Note: the PDK is modified. The flow below ran on ASAP7 with modified .lib files, in which the cells' delays, pin capacitances and power were randomly rescaled. The results are therefore not those of the original ASAP7. The other PDK files (.lef, .gds, wire RC) are unchanged.

$ cat src/rtl/wf_rgb_framebuf_pkg.sv
// Shared types and constants for the double-buffered RGB framebuffer.
// Latency: n/a (declarations only).
// Backpressure: n/a (declarations only).
package wf_rgb_framebuf_pkg;

  localparam int FB_ADDR_W = 6;
  localparam int FB_DEPTH  = 64;
  localparam int FB_PIX_W  = 16;
  localparam int ROW_W     = 3;

  // Pixel layout {1'b0, RED, GRN, BLUE}
  localparam int PIX_BLUE_LSB = 0;
  localparam int PIX_BLUE_MSB = 4;
  localparam int PIX_GRN_LSB  = 5;
  localparam int PIX_GRN_MSB  = 9;
  localparam int PIX_RED_LSB  = 10;
  localparam int PIX_RED_MSB  = 14;

  typedef logic [FB_ADDR_W-1:0] fb_addr_t;
  typedef logic [FB_PIX_W-1:0]  fb_pix_t;

  typedef enum logic [1:0] {
    ST_IDLE    = 2'd0,
    ST_PENDING = 2'd1,
    ST_CLEAR   = 2'd2
  } fb_state_t;

  function automatic fb_pix_t pix_pack(input logic [4:0] red,
                                       input logic [4:0] grn,
                                       input logic [4:0] blue);
    fb_pix_t p;
    p = '0;
    p[PIX_RED_MSB:PIX_RED_LSB]   = red;
    p[PIX_GRN_MSB:PIX_GRN_LSB]   = grn;
    p[PIX_BLUE_MSB:PIX_BLUE_LSB] = blue;
    return p;
  endfunction

endpackage

$ cat src/rtl/wf_rgb_framebuf_if.sv
// Writer, swap-control and display-read signals of the framebuffer.
// Latency: n/a (wiring only).
// Backpressure: wr_ready gates the writer; commit is not queued while swap_pending.
interface wf_rgb_framebuf_if;
  import wf_rgb_framebuf_pkg::*;

  logic     wr_en;
  fb_addr_t wr_addr;
  fb_pix_t  wr_data;
  logic     wr_ready;
  logic     commit;
  logic     swap_pending;
  logic     frame_swapped;
  logic     scan_done;
  fb_addr_t rd_addr;
  fb_pix_t  rd_pixels;

  modport master (
    output wr_en, wr_addr, wr_data, commit, scan_done, rd_addr,
    input  wr_ready, swap_pending, frame_swapped, rd_pixels
  );

  modport slave (
    input  wr_en, wr_addr, wr_data, commit, scan_done, rd_addr,
    output wr_ready, swap_pending, frame_swapped, rd_pixels
  );
endinterface

$ cat src/rtl/wf_rgb_dpram.sv
// One 64x16 pixel bank: single write port, single registered read port.
// Latency: read data valid one clk after raddr.
// Backpressure: none; write happens whenever we is high.
module wf_rgb_dpram
  import wf_rgb_framebuf_pkg::*;
(
  input  logic     clk,
  input  logic     rst,
  input  logic     we,
  input  fb_addr_t waddr,
  input  fb_pix_t  wdata,
  input  fb_addr_t raddr,
  output fb_pix_t  rdata
);

  fb_pix_t mem [FB_DEPTH];

  // Storage array; contents deliberately survive reset
  always_ff @(posedge clk) begin
    if (we) mem[waddr] <= wdata;
  end

  // Registered read port, cleared on reset so rd_pixels starts at zero
  always_ff @(posedge clk or posedge rst) begin
    if (rst) rdata <= '0;
    else     rdata <= mem[raddr];
  end

endmodule

$ cat src/rtl/wf_rgb_framebuf.sv
// Double-buffered 8x8 RGB framebuffer; commit swaps front/back at the next frame end.
// Latency: rd_pixels one clk after rd_addr; swap at first frame end after commit.
// Backpressure: wr_ready low while a swap is pending (or back bank clearing); such writes drop.
// Optional feature macro WF_FB_CLEAR_ON_SWAP_EN: zero the new back bank after every swap.
module wf_rgb_framebuf
  import wf_rgb_framebuf_pkg::*;
#(
  parameter int SCAN_ROWS = 8
) (
  input logic              clk,
  input logic              rst,
  wf_rgb_framebuf_if.slave bus
);

  localparam logic [ROW_W-1:0] ROW_LAST = ROW_W'(SCAN_ROWS - 1);

  fb_state_t        state;
  fb_state_t        state_nxt;
  logic             bank_sel;
  logic             rd_sel;
  logic [ROW_W-1:0] row_cnt;
  logic             frame_end;
  logic             swap;
  logic             frame_swapped_q;
  logic             bank_we;
  fb_addr_t         bank_waddr;
  fb_pix_t          bank_wdata;
  fb_pix_t          q0;
  fb_pix_t          q1;

`ifdef WF_FB_CLEAR_ON_SWAP_EN
  fb_addr_t         clr_addr;
`endif

  assign frame_end = bus.scan_done && (row_cnt == ROW_LAST);

  // Row counter follows the display driver independently of swap state
  always_ff @(posedge clk or posedge rst) begin
    if (rst)                row_cnt <= '0;
    else if (bus.scan_done) row_cnt <= (row_cnt == ROW_LAST) ? '0 : row_cnt + 1'b1;
  end

  // FSM state register
  always_ff @(posedge clk or posedge rst) begin
    if (rst) state <= ST_IDLE;
    else     state <= state_nxt;
  end

  // Next state: a commit seen together with a frame end only arms the swap,
  // because PENDING is entered after that frame end has already passed
  always_comb begin
    state_nxt = state;
    swap      = 1'b0;
    unique case (state)
      ST_IDLE: begin
        if (bus.commit) state_nxt = ST_PENDING;
      end
      ST_PENDING: begin
        if (frame_end) begin
          swap = 1'b1;
`ifdef WF_FB_CLEAR_ON_SWAP_EN
          state_nxt = ST_CLEAR;
`else
          state_nxt = ST_IDLE;
`endif
        end
      end
`ifdef WF_FB_CLEAR_ON_SWAP_EN
      ST_CLEAR: begin
        if (clr_addr == fb_addr_t'(FB_DEPTH - 1)) state_nxt = ST_IDLE;
      end
`endif
      default: state_nxt = ST_IDLE;
    endcase
  end

`ifdef WF_FB_CLEAR_ON_SWAP_EN
  // Clear sweep address: walks 0..63 while in CLEAR, parked at 0 otherwise
  always_ff @(posedge clk or posedge rst) begin
    if (rst)                    clr_addr <= '0;
    else if (state == ST_CLEAR) clr_addr <= clr_addr + 1'b1;
    else                        clr_addr <= '0;
  end
`endif

  // Bank select, swap pulse and read-side bank snapshot; rd_sel captures the
  // bank that was front when rd_addr was presented
  always_ff @(posedge clk or posedge rst) begin
    if (rst) begin
      bank_sel        <= 1'b0;
      frame_swapped_q <= 1'b0;
      rd_sel          <= 1'b0;
    end else begin
      if (swap) bank_sel <= ~bank_sel;
      frame_swapped_q <= swap;
      rd_sel          <= bank_sel;
    end
  end

  // Back-bank write source: writer in IDLE, zero sweep in CLEAR
  always_comb begin
    bank_we    = bus.wr_en && (state == ST_IDLE);
    bank_waddr = bus.wr_addr;
    bank_wdata = bus.wr_data;
`ifdef WF_FB_CLEAR_ON_SWAP_EN
    if (state == ST_CLEAR) begin
      bank_we    = 1'b1;
      bank_waddr = clr_addr;
      bank_wdata = '0;
    end
`endif
  end

  wf_rgb_dpram u_bank0 (
    .clk   (clk),
    .rst   (rst),
    .we    (bank_we && bank_sel),
    .waddr (bank_waddr),
    .wdata (bank_wdata),
    .raddr (bus.rd_addr),
    .rdata (q0)
  );

  wf_rgb_dpram u_bank1 (
    .clk   (clk),
    .rst   (rst),
    .we    (bank_we && !bank_sel),
    .waddr (bank_waddr),
    .wdata (bank_wdata),
    .raddr (bus.rd_addr),
    .rdata (q1)
  );

  assign bus.wr_ready      = (state == ST_IDLE);
  assign bus.swap_pending  = (state == ST_PENDING);
  assign bus.frame_swapped = frame_swapped_q;
  assign bus.rd_pixels     = rd_sel ? q1 : q0;

endmodule

$ cat src/flat_wrapper.sv
// flat-port wrapper written by rule: the top's interface ports become plain ports
module wf_rgb_framebuf_flat import wf_rgb_framebuf_pkg::*;
#(
  parameter int SCAN_ROWS = 8
)
  (clk, rst, bus_wr_en, bus_wr_addr, bus_wr_data, bus_commit, bus_scan_done, bus_rd_addr, bus_wr_ready, bus_swap_pending, bus_frame_swapped, bus_rd_pixels);
  wf_rgb_framebuf_if bus_i ();
  input logic clk;
  input logic rst;
  input wire logic [$bits(bus_i.wr_en)-1:0] bus_wr_en;
  input wire logic [$bits(bus_i.wr_addr)-1:0] bus_wr_addr;
  input wire logic [$bits(bus_i.wr_data)-1:0] bus_wr_data;
  input wire logic [$bits(bus_i.commit)-1:0] bus_commit;
  input wire logic [$bits(bus_i.scan_done)-1:0] bus_scan_done;
  input wire logic [$bits(bus_i.rd_addr)-1:0] bus_rd_addr;
  output wire logic [$bits(bus_i.wr_ready)-1:0] bus_wr_ready;
  output wire logic [$bits(bus_i.swap_pending)-1:0] bus_swap_pending;
  output wire logic [$bits(bus_i.frame_swapped)-1:0] bus_frame_swapped;
  output wire logic [$bits(bus_i.rd_pixels)-1:0] bus_rd_pixels;
  assign bus_i.wr_en = bus_wr_en;
  assign bus_i.wr_addr = bus_wr_addr;
  assign bus_i.wr_data = bus_wr_data;
  assign bus_i.commit = bus_commit;
  assign bus_i.scan_done = bus_scan_done;
  assign bus_i.rd_addr = bus_rd_addr;
  assign bus_wr_ready = bus_i.wr_ready;
  assign bus_swap_pending = bus_i.swap_pending;
  assign bus_frame_swapped = bus_i.frame_swapped;
  assign bus_rd_pixels = bus_i.rd_pixels;
  wf_rgb_framebuf #(.SCAN_ROWS(SCAN_ROWS)) u_core (.clk(clk), .rst(rst), .bus(bus_i));
endmodule
$ cat config.mk
export PLATFORM = asap7
export DESIGN_NAME = wf_rgb_framebuf_flat
export DESIGN_NICKNAME = d
export VERILOG_FILES = /design/src/rtl/wf_rgb_framebuf_pkg.sv /design/src/rtl/wf_rgb_framebuf_if.sv /design/src/rtl/wf_rgb_dpram.sv /design/src/rtl/wf_rgb_framebuf.sv /design/src/flat_wrapper.sv
export SDC_FILE = /design/constraint.sdc
export NUM_CORES = 2
export LEC_CHECK = 0
export BC_NLDM_LIB_FILES = /design/modified/asap7sc7p5t_AO_RVT_FF_nldm_211120.lib /design/modified/asap7sc7p5t_INVBUF_RVT_FF_nldm_220122.lib /design/modified/asap7sc7p5t_OA_RVT_FF_nldm_211120.lib /design/modified/asap7sc7p5t_SIMPLE_RVT_FF_nldm_211120.lib /design/modified/asap7sc7p5t_SEQ_RVT_FF_nldm_220123.lib
export BUFFER_PORTS_ARGS = -buffer_cell BUFx4_ASAP7_75t_R
export CAP_MARGIN = 40
export CORE_ASPECT_RATIO = 0.8
export CORE_MARGIN = 1.5
export CORE_UTILIZATION = 63
export CORNER = BC
export DETAILED_ROUTE_END_ITERATION = 10
export PLACE_DENSITY_LB_ADDON = 0.12
export SETUP_SLACK_MARGIN = 5.0
export SLEW_MARGIN = 20
export SYNTH_ARGS = -nofsm -noshare
export SYNTH_HDL_FRONTEND = slang
export SYNTH_HIERARCHICAL = 1
export SYNTH_MINIMUM_KEEP_SIZE = 0
export SYNTH_SLANG_ARGS = --single-unit
$ cat constraint.sdc
# times in ps, capacitances in fF
create_clock -name clk -period 522 [get_ports clk]
set_clock_uncertainty 15 [all_clocks]
set_input_delay 0 -clock clk [delete_from_list [all_inputs] [get_ports clk]]
set_output_delay 0 -clock clk [all_outputs]
set_load 2 [all_outputs]
$ cat asap7_excerpts/config.mk
# Some lines of asap7/config.mk
# The design's config.mk overrides what is set with ?=.
export DONT_USE_CELLS          = *x1p*_ASAP7* *xp*_ASAP7*
export DONT_USE_CELLS          += SDF* ICG*
export IO_PLACER_H             ?= M4
export IO_PLACER_V             ?= M5
export PLACE_DENSITY ?= 0.60
export MIN_ROUTING_LAYER       ?= M2
export MIN_CLK_ROUTING_LAYER   ?= M4
export MAX_ROUTING_LAYER       ?= M7
$ cat asap7_excerpts/tech.lef
# Some lines of asap7/lef/asap7_tech_1x_201209.lef
LAYER M1
  TYPE ROUTING ;
  DIRECTION VERTICAL ;
  PITCH 0.036 ;
  WIDTH 0.018 ;
END M1
LAYER M2
  TYPE ROUTING ;
  DIRECTION HORIZONTAL ;
  WIDTH 0.018 ;
  PITCH 0.045 0.036 ;
END M2
LAYER M3
  TYPE ROUTING ;
  DIRECTION VERTICAL ;
  PITCH 0.036 ;
  WIDTH 0.018 ;
END M3
LAYER M4
  TYPE ROUTING ;
  DIRECTION HORIZONTAL ;
  PITCH 0.048 ;
  WIDTH 0.024 ;
END M4
LAYER M5
  TYPE ROUTING ;
  DIRECTION VERTICAL ;
  PITCH 0.048 ;
  WIDTH 0.024 ;
END M5
LAYER M6
  TYPE ROUTING ;
  DIRECTION HORIZONTAL ;
  PITCH 0.064 ;
  WIDTH 0.032 ;
END M6
LAYER M7
  TYPE ROUTING ;
  DIRECTION VERTICAL ;
  PITCH 0.064 ;
  WIDTH 0.032 ;
  TYPE ROUTING ;
  DIRECTION VERTICAL ;
END M7
# Some lines of asap7/lef/asap7sc7p5t_28_R_1x_220121a.lef
SITE asap7sc7p5t
  CLASS CORE ;
  SIZE 0.054 BY 0.270 ;
END asap7sc7p5t
$ cat asap7_excerpts/setRC.tcl
# Some lines of asap7/setRC.tcl
# Resistance in kohm and capacitance in fF, per um of wire. Final timing uses extracted values instead.
set_layer_rc -layer M2 -resistance 4.62311E-02 -capacitance 1.84542E-01
set_layer_rc -layer M3 -resistance 3.63251E-02 -capacitance 1.53955E-01
set_layer_rc -layer M4 -resistance 2.03083E-02 -capacitance 1.89434E-01
set_layer_rc -layer M5 -resistance 1.93005E-02 -capacitance 1.71593E-01
set_layer_rc -layer M6 -resistance 1.18619E-02 -capacitance 1.76146E-01
set_layer_rc -layer M7 -resistance 1.25311E-02 -capacitance 1.47030E-01
set_wire_rc -signal -resistance 3.23151E-02 -capacitance 1.73323E-01
set_wire_rc -clock -resistance 5.13971E-02 -capacitance 1.44549E-01
$ cat asap7_excerpts/modified/cells.lib
/* modified .lib (not the original values) */
/* An excerpt, not the whole library; the values are the modified ones that the flow read. It holds,
   for a selection of cell families, the type with the most instances after synthesis. It also
   covers part of the worst setup path after layout. Delay tables are given for some arcs of that
   path, cut to the rows and columns near its slews and loads. Further tables are examples, with
   their first few index points only. Units and nominal conditions, the same in each file, are given
   once. Other cells, attributes and tables are omitted. */
/* /design/modified/asap7sc7p5t_AO_RVT_FF_nldm_211120.lib (modified) */
library (asap7sc7p5t_AO_RVT_FF_nldm_211120) {
  delay_model : table_lookup;
  capacitive_load_unit (1,ff);
  leakage_power_unit : "1pW";
  time_unit : "1ps";
  voltage_unit : "1V";
  nom_voltage : 0.77;
  lu_table_template (delay_template_7x7_x1) {
    variable_1 : input_net_transition;
    variable_2 : total_output_net_capacitance;
  }
  power_lut_template (power_template_7x7_x1) {
    variable_1 : input_transition_time;
    variable_2 : total_output_net_capacitance;
  }
  cell (AO21x1_ASAP7_75t_R) {
    area : 0.08748;
    leakage_power () {
      value : 51.6695;
    }
    pin (Y) {
      direction : output;
      function : "(A1 * A2) + (B)";
      timing () {
        related_pin : "A1";
        timing_sense : positive_unate;
        timing_type : combinational;
        cell_fall (delay_template_7x7_x1) {
          index_1 ("160, 320");
          index_2 ("1.44, 2.88, 5.76");
          values ( \
            "70.1324, 77.2882, 89.7219", \
            "94.3028, 102.06, 114.739" \
          );
        }
      }
      internal_power () {
        related_pin : "B";
        when : "(!A1 * !A2)";
        rise_power (power_template_7x7_x1) {
          index_1 ("5, 10");
          index_2 ("0.72, 1.44, 2.88");
          values ( \
            "0.132037, 0.138248, 0.143635", \
            "0.125697, 0.130808, 0.136384" \
          );
        }
      }
    }
    pin (A1) {
      direction : input;
      capacitance : 0.514607;
    }
    pin (A2) {
      direction : input;
      capacitance : 0.526364;
    }
    pin (B) {
      direction : input;
      capacitance : 0.526604;
    }
  }
}
/* /design/modified/asap7sc7p5t_INVBUF_RVT_FF_nldm_220122.lib (modified) */
library (asap7sc7p5t_INVBUF_RVT_FF_nldm_211120) {
  lu_table_template (delay_template_7x7_x1) {
    variable_1 : input_net_transition;
    variable_2 : total_output_net_capacitance;
  }
  cell (BUFx2_ASAP7_75t_R) {
    area : 0.0729;
    leakage_power () {
      value : 86.1088;
    }
    pin (Y) {
      direction : output;
      function : "A";
    }
    pin (A) {
      direction : input;
      capacitance : 0.502027;
    }
  }
  cell (BUFx4_ASAP7_75t_R) {
    area : 0.10206;
    pin (Y) {
      direction : output;
      function : "A";
      timing () {
        related_pin : "A";
        timing_sense : positive_unate;
        timing_type : combinational;
        cell_fall (delay_template_7x7_x1) {
          index_1 ("40, 80");
          index_2 ("2.88, 5.76, 11.52");
          values ( \
            "35.5589, 38.6869, 43.7717", \
            "46.0154, 49.3778, 54.6446" \
          );
        }
      }
    }
    pin (A) {
      direction : input;
      capacitance : 0.50631;
    }
  }
  cell (INVx1_ASAP7_75t_R) {
    area : 0.04374;
    leakage_power () {
      value : 31.9639;
    }
    pin (Y) {
      direction : output;
      function : "!A";
      timing () {
        related_pin : "A";
        timing_sense : negative_unate;
        timing_type : combinational;
        cell_fall (delay_template_7x7_x1) {
          index_1 ("40, 80, 160, 320");
          index_2 ("5.76, 11.52, 23.04, 46.08");
          values ( \
            "42.7823, 64.2238, 105.931, 189.226", \
            "55.9342, 83.2649, 125.783, 209.857", \
            "71.9746, 109.018, 164.302, 250.123", \
            "92.6036, 142.168, 215.278, 325.656" \
          );
        }
      }
    }
    pin (A) {
      direction : input;
      capacitance : 0.615344;
    }
  }
}
/* /design/modified/asap7sc7p5t_OA_RVT_FF_nldm_211120.lib (modified) */
library (asap7sc7p5t_OA_RVT_FF_nldm_211120) {
  lu_table_template (delay_template_7x7_x1) {
    variable_1 : input_net_transition;
    variable_2 : total_output_net_capacitance;
  }
  cell (OA211x2_ASAP7_75t_R) {
    area : 0.11664;
    leakage_power () {
      value : 121.956;
    }
    pin (Y) {
      direction : output;
      function : "(A1 * B * C) + (A2 * B * C)";
      timing () {
        related_pin : "A1";
        timing_sense : positive_unate;
        timing_type : combinational;
        cell_rise (delay_template_7x7_x1) {
          index_1 ("5, 10, 20");
          index_2 ("1.44, 2.88, 5.76");
          values ( \
            "37.7501, 43.3748, 52.6648", \
            "40.5185, 45.9566, 55.2913", \
            "45.8486, 51.4188, 60.7183" \
          );
        }
      }
    }
    pin (A1) {
      direction : input;
      capacitance : 0.568224;
    }
    pin (A2) {
      direction : input;
      capacitance : 0.59894;
    }
    pin (B) {
      direction : input;
      capacitance : 0.458868;
    }
    pin (C) {
      direction : input;
      capacitance : 0.469624;
    }
  }
}
/* /design/modified/asap7sc7p5t_SIMPLE_RVT_FF_nldm_211120.lib (modified) */
library (asap7sc7p5t_SIMPLE_RVT_FF_nldm_250407) {
  lu_table_template (delay_template_7x7) {
    variable_1 : input_net_transition;
    variable_2 : total_output_net_capacitance;
  }
  power_lut_template (power_template_7x7) {
    variable_1 : input_transition_time;
    variable_2 : total_output_net_capacitance;
  }
  cell (AND2x2_ASAP7_75t_R) {
    area : 0.08748;
    cell_leakage_power : 73.1116;
    leakage_power () {
      value : 73.1116;
    }
    pin (Y) {
      direction : output;
      function : "(A * B)";
      timing () {
        related_pin : "A";
        timing_sense : positive_unate;
        timing_type : combinational;
        cell_rise (delay_template_7x7) {
          index_1 ("5, 10, 20");
          index_2 ("1.44, 2.88, 5.76");
          values ( \
            "23.1625, 27.1286, 33.9702", \
            "24.7085, 28.6708, 35.5034", \
            "27.4677, 31.451, 38.3038" \
          );
        }
      }
    }
    pin (A) {
      direction : input;
      capacitance : 0.667322;
    }
    pin (B) {
      direction : input;
      capacitance : 0.680873;
    }
  }
  cell (NAND2x1_ASAP7_75t_R) {
    area : 0.08748;
    cell_leakage_power : 46.7346;
    leakage_power () {
      value : 46.7346;
    }
    pin (Y) {
      direction : output;
      function : "(!A) + (!B)";
      timing () {
        related_pin : "A";
        timing_sense : negative_unate;
        timing_type : combinational;
        cell_rise (delay_template_7x7) {
          index_1 ("5, 10");
          index_2 ("0.72, 1.44");
          values ( \
            "9.53858, 12.0014", \
            "11.5546, 14.0321" \
          );
        }
      }
    }
    pin (A) {
      direction : input;
      capacitance : 0.895553;
    }
    pin (B) {
      direction : input;
      capacitance : 0.896856;
    }
  }
  cell (NOR2x1_ASAP7_75t_R) {
    area : 0.08748;
    cell_leakage_power : 31.1936;
    leakage_power () {
      value : 31.1936;
    }
    pin (Y) {
      direction : output;
      function : "(!A * !B)";
      timing () {
        related_pin : "A";
        timing_sense : negative_unate;
        timing_type : combinational;
        cell_rise (delay_template_7x7) {
          index_1 ("5, 10");
          index_2 ("0.72, 1.44, 2.88");
          values ( \
            "10.0907, 12.9001, 18.395", \
            "11.9032, 14.8023, 20.3247" \
          );
        }
      }
      internal_power () {
        related_pin : "B";
        rise_power (power_template_7x7) {
          index_1 ("5, 10");
          index_2 ("0.72, 1.44");
          values ( \
            "0.372977, 0.381597", \
            "0.363394, 0.370542" \
          );
        }
      }
    }
    pin (A) {
      direction : input;
      capacitance : 1.01318;
    }
    pin (B) {
      direction : input;
      capacitance : 1.0269;
    }
  }
  cell (OR4x1_ASAP7_75t_R) {
    area : 0.10206;
    cell_leakage_power : 40.9741;
    leakage_power () {
      value : 40.9741;
    }
    pin (Y) {
      direction : output;
      function : "(A) + (B) + (C) + (D)";
      timing () {
        related_pin : "A";
        timing_sense : positive_unate;
        timing_type : combinational;
        cell_rise (delay_template_7x7) {
          index_1 ("5, 10, 20");
          index_2 ("0.72, 1.44");
          values ( \
            "15.9092, 19.194", \
            "18.1823, 21.4711", \
            "21.3158, 24.6701" \
          );
        }
      }
    }
    pin (A) {
      direction : input;
      capacitance : 0.525544;
    }
    pin (B) {
      direction : input;
      capacitance : 0.490916;
    }
    pin (C) {
      direction : input;
      capacitance : 0.489867;
    }
    pin (D) {
      direction : input;
      capacitance : 0.504354;
    }
  }
  cell (TIEHIx1_ASAP7_75t_R) {
    area : 0.04374;
    cell_leakage_power : 0.501611;
    leakage_power () {
      value : 0.501611;
    }
    pin (H) {
      direction : output;
      function : "1";
    }
  }
  cell (XNOR2x1_ASAP7_75t_R) {
    area : 0.17496;
    cell_leakage_power : 88.4796;
    leakage_power () {
      value : 88.4796;
    }
    pin (Y) {
      direction : output;
      function : "(A * B) + (!A * !B)";
      timing () {
        related_pin : "A";
        timing_sense : non_unate;
        timing_type : combinational;
        cell_rise (delay_template_7x7) {
          index_1 ("5, 10");
          index_2 ("0.72, 1.44");
          values ( \
            "14.0113, 17.7552", \
            "16.9751, 20.6484" \
          );
        }
      }
    }
    pin (A) {
      direction : input;
      capacitance : 1.89978;
    }
    pin (B) {
      direction : input;
      capacitance : 1.92014;
    }
  }
}
/* /design/modified/asap7sc7p5t_SEQ_RVT_FF_nldm_220123.lib (modified) */
library (asap7sc7p5t_SEQ_RVT_FF_nldm_220123) {
  lu_table_template (delay_template_7x7) {
    variable_1 : input_net_transition;
    variable_2 : total_output_net_capacitance;
  }
  power_lut_template (passive_power_template_7x1) {
    variable_1 : input_transition_time;
  }
  cell (DFFASRHQNx1_ASAP7_75t_R) {
    area : 0.37908;
    pin (QN) {
      direction : output;
      function : "IQN";
      timing () {
        related_pin : "CLK";
        timing_sense : non_unate;
        timing_type : rising_edge;
        cell_rise (delay_template_7x7) {
          index_1 ("5, 10, 20");
          index_2 ("11.52, 23.04");
          values ( \
            "104.323, 148.651", \
            "106.574, 150.807", \
            "110.468, 154.702" \
          );
        }
      }
    }
    pin (CLK) {
      direction : input;
      capacitance : 0.503152;
    }
    pin (D) {
      direction : input;
      capacitance : 0.623429;
    }
    pin (RESETN) {
      direction : input;
      capacitance : 0.802909;
    }
    pin (SETN) {
      direction : input;
      capacitance : 1.16446;
    }
    ff (IQN,IQNN) {
      clear : "!SETN";
      clocked_on : "CLK";
      next_state : "!D";
      preset : "!RESETN";
    }
  }
  cell (DFFHQNx1_ASAP7_75t_R) {
    area : 0.2916;
    leakage_power () {
      value : 103.982;
    }
    pin (QN) {
      direction : output;
      function : "IQN";
    }
    pin (CLK) {
      direction : input;
      capacitance : 0.52201;
      internal_power () {
        when : "(!D * !QN)";
        fall_power (passive_power_template_7x1) {
          index_1 ("5, 10");
          values ( \
            "0.722639, 0.716806" \
          );
        }
      }
    }
    pin (D) {
      direction : input;
      capacitance : 0.62135;
    }
    ff (IQN,IQNN) {
      clocked_on : "CLK";
      next_state : "!D";
    }
  }
}
The following results are with the modified .lib, not the original.
## Word-level counts from Yosys, hierarchy flattened

Memories as Yosys holds them, arrays and structs flattened. A register that Yosys moved wholly into a read port is not among the register bits.
Index checks and enable logic that the tools add are counted.

- Add/subtract/negate cells: 1
- $mul: 0
- Divide/modulo/power cells: 0
- Order comparisons: 0
- Equality and inequality tests: 4
- Shift operators: 0
- Mux-type cells: 11
- Bitwise gates (word level): 1
- Reduce and logical (&&, ||, !) cells: 7

Operator list:

| cell | number |
|---|---|
| 2-to-1 mux 16 bit | 1 |
| 2-to-1 mux 1 bit | 6 |
| logical AND 1 bit | 4 |
| 2-to-1 mux 2 bit | 2 |
| case mux 2 bit (2 select lines) | 1 |
| adder 3 x 1 -> 3 bit, second input constant | 1 |
| equality test 3 bit, second input constant | 1 |
| 2-to-1 mux 3 bit | 1 |
| equality test 2 x 1 -> 1 bit, second input constant | 1 |
| zero test 2 bit | 1 |
| inequality test 2 x 1 -> 1 bit, second input constant | 1 |
| inequality test 2 bit, second input constant | 1 |
| AND reduction 2 bit | 1 |
| zero test 1 bit | 1 |
| inverter 1 bit | 1 |

- Bits in registers: 8
- Latch bits: 0
- Bits in writable memories: 2048
- ROM bits: 0
- Bits of input ports: 33
- Output and inout bits: 19
- Word-level logic and storage cells: 31
- Memories kept: 2

Memory list:

| name | words | bits a word | read ports | clocked after memory_dff | wr ports | line | text |
|---|---|---|---|---|---|---|---|
| u_core.u_bank0.mem | 64 | 16 | 1 | 1 | 1 | wf_rgb_dpram.sv:16 | `fb_pix_t mem [FB_DEPTH];` |
| u_core.u_bank1.mem | 64 | 16 | 1 | 1 | 1 | wf_rgb_dpram.sv:16 |  |

## Depth between registers and ports, before layout

- Word-level depth: 5
- Gate-level depth with buffers: 9
- Depth with buffers taken out: 7

## Cells and area by module

Netlist, hierarchy kept.

Modules (own cells, without submodules):

| module | instances | cells each | area each (um^2) | sequential area each (um^2) |
|---|---|---|---|---|
| wf_rgb_dpram | 2 | 5359 | 681.644 | 304.664 |
| wf_rgb_framebuf | 1 | 60 | 7.232 | 2.654 |

## Least setup slack after synthesis

OpenSTA, ideal clock, no wires.

- Path type: reg-to-reg
- From: register u_core.bank_sel
- To: memory u_core/u_bank0/mem[60][2] in the netlist's numbering
- Setup time: 16.5 ps
- Data arrival time: 364.5 ps
- Data required time: 490.5 ps
- Path slack: 126.0 ps
- Cell stages (with the launch flop): 10
- Buffers on the path: 2
- Clock period less this slack: 396.0 ps
- Cell sequence: DFFASRHQNx1 > INVx1 > AND3x1 > BUFx2 > AND2x2 > AND3x1 > AND4x1 > BUFx2 > NOR2x1 > AO21x1

- Longest elaborated chain between the ends: 3

Ends and longest elaborated chain:

| item | line | text |
|---|---|---|
| start, declared | wf_rgb_framebuf.sv:19 | `logic bank_sel;` |
| start signal, assigned | wf_rgb_framebuf.sv:94 | `if (swap) bank_sel <= ~bank_sel;` |
| logical AND 1 bit | wf_rgb_framebuf.sv:117 | `.we (bank_we && bank_sel),` |
| 2-to-1 mux 1 bit | wf_rgb_dpram.sv:20 | `if (we) mem[waddr] <= wdata;` |
| 2-to-1 mux 1 bit (not written as such) | wf_rgb_dpram.sv:20 |  |
| end, declared | wf_rgb_dpram.sv:16 |  |

Every way passes these cells.

## Worst setup path after layout

- From: register u_core.rd_sel
- To: output bus_rd_pixels[7]

- Longest elaborated chain between the ends: 1

Ends and longest elaborated chain:

| item | line | text |
|---|---|---|
| start, declared | wf_rgb_framebuf.sv:20 | `logic rd_sel;` |
| start signal, assigned | wf_rgb_framebuf.sv:96 | `rd_sel <= bank_sel;` |
| 2-to-1 mux 16 bit | wf_rgb_framebuf.sv:137 | `assign bus.rd_pixels = rd_sel ? q1 : q0;` |
| end, declared | flat_wrapper.sv:19 | `output wire logic [$bits(bus_i.rd_pixels)-1:0] bus_rd_pixels;` |

Every way passes these cells.

## Use of the excerpt's cells after synthesis

Instances and area:

| cell type | number | area (um^2) |
|---|---|---|
| AO21x1 | 2114 | 184.933 |
| NOR2x1 | 2050 | 179.334 |
| DFFHQNx1 | 2048 | 597.197 |
| NAND2x1 | 1206 | 105.501 |
| BUFx2 | 865 | 63.058 |
| INVx1 | 724 | 31.668 |
| OA211x2 | 682 | 79.548 |
| AND2x2 | 145 | 12.685 |
| OR4x1 | 108 | 11.022 |
| DFFASRHQNx1 | 39 | 14.784 |
| TIEHIx1 | 3 | 0.131 |
| XNOR2x1 | 1 | 0.175 |
| types not in the excerpt (28) | 793 | 90.483 |
| all cells | 10778 | 1370.520 |

## Slew, load and delay along the final worst setup path

Loads are pin plus wire capacitance. Wire resistance can move a delay away from a plain table lookup.

- Path type: reg-to-output
- Clock arrival at the launching flip-flop: 98.1 ps

Arcs:

| cell type | pins | transitions | input wire delay (ps) | input transition (ps) | load (fF) | arc delay (ps) | output arrival (ps) |
|---|---|---|---|---|---|---|---|
| DFFASRHQNx1 | CLK to QN | rise to rise | 0.0 | 17.3 | 15.71 | 122.8 | 221.0 |
| INVx1 | A to Y | rise to fall | 4.0 | 153.3 | 15.54 | 122.1 | 347.1 |
| AO21x1 | A1 to Y | fall to fall | 5.4 | 180.3 | 5.67 | 91.7 | 444.3 |
| BUFx4 | A to Y | fall to fall | 1.9 | 59.4 | 2.33 | 40.0 | 486.1 |

- Data arrival time: 486.4 ps
- Data required time: 507.0 ps
- Path slack: 20.6 ps

The following results are with the modified .lib, not the original.
==> impl_results.md <==
- Status: finished clean
- Hold Path Class: input pin to flip-flop
- Fin. Hold Viols: 0
- Slowest-stage cell, CP: DFFASRHQNx1
- Syn_area_per_cell: roughly 0.13 sq um
- Gr usage total: between 15 and 20%
- Row count: roughly 150
- Fin Hold WS: ~13 ps
- Design Power: 14.7 mW
- Final nets: 10500
- Global-route wire length before repair: 48200 um
- Post-cts hold buffer count: 118
- Final GP Congestion: between 0.6 and 0.7
- Pre-CTS setup slack: around 29 ps
- Core footprint: about 0.0022 sq mm
- Synthesized area: between 0.001 and 0.0015 sq mm
- Ys async rst share: 1.87%
- Dpl hpwl: 20400 um
- Worst-Margin Slew: about 250 ps
- Antenna Nets Post-Route: 0
- Fmax achieved: 1.99 GHz
- Multi-input logic area: between 600 and 700 sq um
- Lkg Pwr: approximately 690 nW
- Share of post-route cells with drive strength above 1: between 10% and 20%
- Area Overhead vs Synth: 3.70%
- Via Count: 93600
- Sequential cell area: roughly 600 sq um
- Syn Inst Count: 10800
- Register area share after synthesis: 44.7%
- Crit Path Category: flip-flop to output pin
- Final setup TNS: 0 ps
- Slew margin rel.: 22.4%
- Initial DRC Count: 2849
- Final Setup Violations: 0
- Tcrit/Tclk final: between 90% and 100%
- GRT overflow: 0
- Yosys cell types: 40
- Initial core utilization: about 63%
- Crit-path leading delay family: buffers and inverters
- YS warnings: 35
- CP max FO: 17
- Antenna cells: 0
- Port Buffers: 51
- PD cells: roughly 10000 mW/mm^2
- Setup bufs post-CTS: 0
- Worst IR Drop VDD: 4760 uV
- Die Height: about 45 um
- Pin count of the biggest net entering global routing: between 100 and 150
- Crit path time final: 501 ps
- H-tree depth: 3
- Most common cell after layout, fill and taps aside: AO21x1
- DR WL/cell: roughly 3.0 um
- Fin area: 0.00142 sq mm
- Synth Register Bits: around 2100
- Number of remaining DRC errors: 0
- Setup repair after global routing missed its margin: false
- Vias in the first global route: 81200
- TritonCTS clock tree: built
- Ports: 52
- Clock sinks: 2087
- Main synth FF type: DFFHQNx1
- Clock Latency Late Sink: about 99 ps
- CP startpoint kind: flip-flop
- Data required time of the critical path: approximately 510 ps
- Inst Count DP: roughly 11000
- CTS root buf: BUFx16f
- Final non-filler cell total: roughly 11000
- Total die area: roughly 0.0025 sq mm
- Commonest cells after routing, fill and taps aside: 2114 x AO21x1, 2050 x NOR2x1, 2048 x DFFHQNx1
- WP data arrival: a little under 500 ps
- Vias/cell: 8.51
- Worst setup EP type: output pin
- DIE WIDTH: roughly 55 um
- Worst path bufs/invs: 2
- Reg clk slew, reported paths: 17 ps
- Cell Area, Placed: 0.00135 sq mm
- TritonRoute pass-1 iters: 6
- CTS Buf Count: 110
- Final Util: between 60% and 70%
- Cells along the critical path: INVx1 > AO21x1 > BUFx4
- Worst Slack Setup Final: between 20 and 25 ps
- CP max stage delay: around 120 ps
- Final Max Tran Viols: 0
- CTS Buffer Depth: 3
- Max_cap viols: 0
- # fillers: roughly 11000
- Total wire length: approximately 33000 um
## area by class of cell
cell class / count / area share, %
tap: 464 / 0.952
sequential: 2087 / 43.1
clock buffer: 160 / 4.02
multi-input combinational: 6964 / 45.8
clock inverter: 46 / 0.324
timing repair buffer: 500 / 3.48
inverter: 731 / 2.28
tie: 39 / 0.120
## where the power goes
| group | total (mW) | switching [mW] | internal (mW) | leakage, nW |
|---|---|---|---|---|
| Sequential | 7.70 | 0.504 | 7.19 | 181 |
| Clock | 4.84 | 2.19 | 2.64 | 61.0 |
| Combinational | 2.16 | 1.03 | 1.13 | 444 |
## worst paths after layout
check / start / to / slack (ps) / cells past startpoint
min in group asynchronous: rst / u_core/u_bank0/rdata[3] / 21 / 7
hold / removal: bus_wr_data[3] / u_core/u_bank0/mem[2][3] / 13 / 5
setup reg to reg: u_core/state[0] / u_core/u_bank1/mem[28][9] / 47 / 7
hold reg to reg: u_core/bank_sel / u_core/rd_sel / 50 / 1
max in group asynchronous: rst / u_core/u_bank1/rdata[13] / 401 / 7
setup / recovery: u_core/rd_sel / bus_rd_pixels[7] / 21 / 3
## layer usage
layer	wire, um	up-vias	share of wire [%]	global-route usage, %
M4	5040	395	15	4.97
M5	581	6	1.7	1.90
M1	-	35100	-	-
M2	12600	51200	38	39.5
M6	4	0	0.012	0
M7	0	-	0	0
M3	15000	6904	45	29.8
## Yosys cell counts, drive strengths merged (14+ instances only)
master / n / share of area [%]
OA21: 25 / 0.19
NAND2: 1206 / 7.7
OR3: 55 / 0.35
AND3: 62 / 0.40
OA211: 682 / 5.8
OR4: 108 / 0.80
OAI21: 51 / 0.43
BUF: 993 / 5.5
AO21: 2126 / 14
AOI21: 24 / 0.20
AND2: 151 / 0.99
NOR2: 2052 / 13
INV: 731 / 2.4
OR5: 103 / 0.88
DFFASRHQN: 39 / 1.1
AND4: 46 / 0.34
OR2: 64 / 0.41
AO33: 152 / 1.6
AO222: 14 / 0.18
DFFHQN: 2048 / 44
## registers in the layout, indices dropped and copies added (netlist names)
name and count:
u_core/state 1, u_core/u_bank0/rdata 16, u_core/u_bank1/mem 1024, u_core/u_bank0/mem 1024, u_core/row_cnt 3, u_core/bank_sel 1
u_core/rd_sel 1, u_core/bus.frame_swapped 1, u_core/u_bank1/rdata 16
## worst reg2reg max path: stages (launching register included)
cell         delay (ps)
DFFASRHQNx1          80
AND3x1               60
AND2x2               63
AND3x1               57
AND2x2               51
BUFx3                33
NOR2x1               60
AO21x1               29
## kinds of logic after synthesis
logic type / Yosys count / share of synthesized area [%]
other: 3 / 0.00957
xor gates and xnor gates: 3 / 0.0362
AOI/OAI and AO/OA: 3112 / 22.4
and+or+nand+nor: 3849 / 25.0
buffers and inverters: 1724 / 7.89
DFF: 2087 / 44.7
Note: power is estimated with default switching activity, not from simulation.
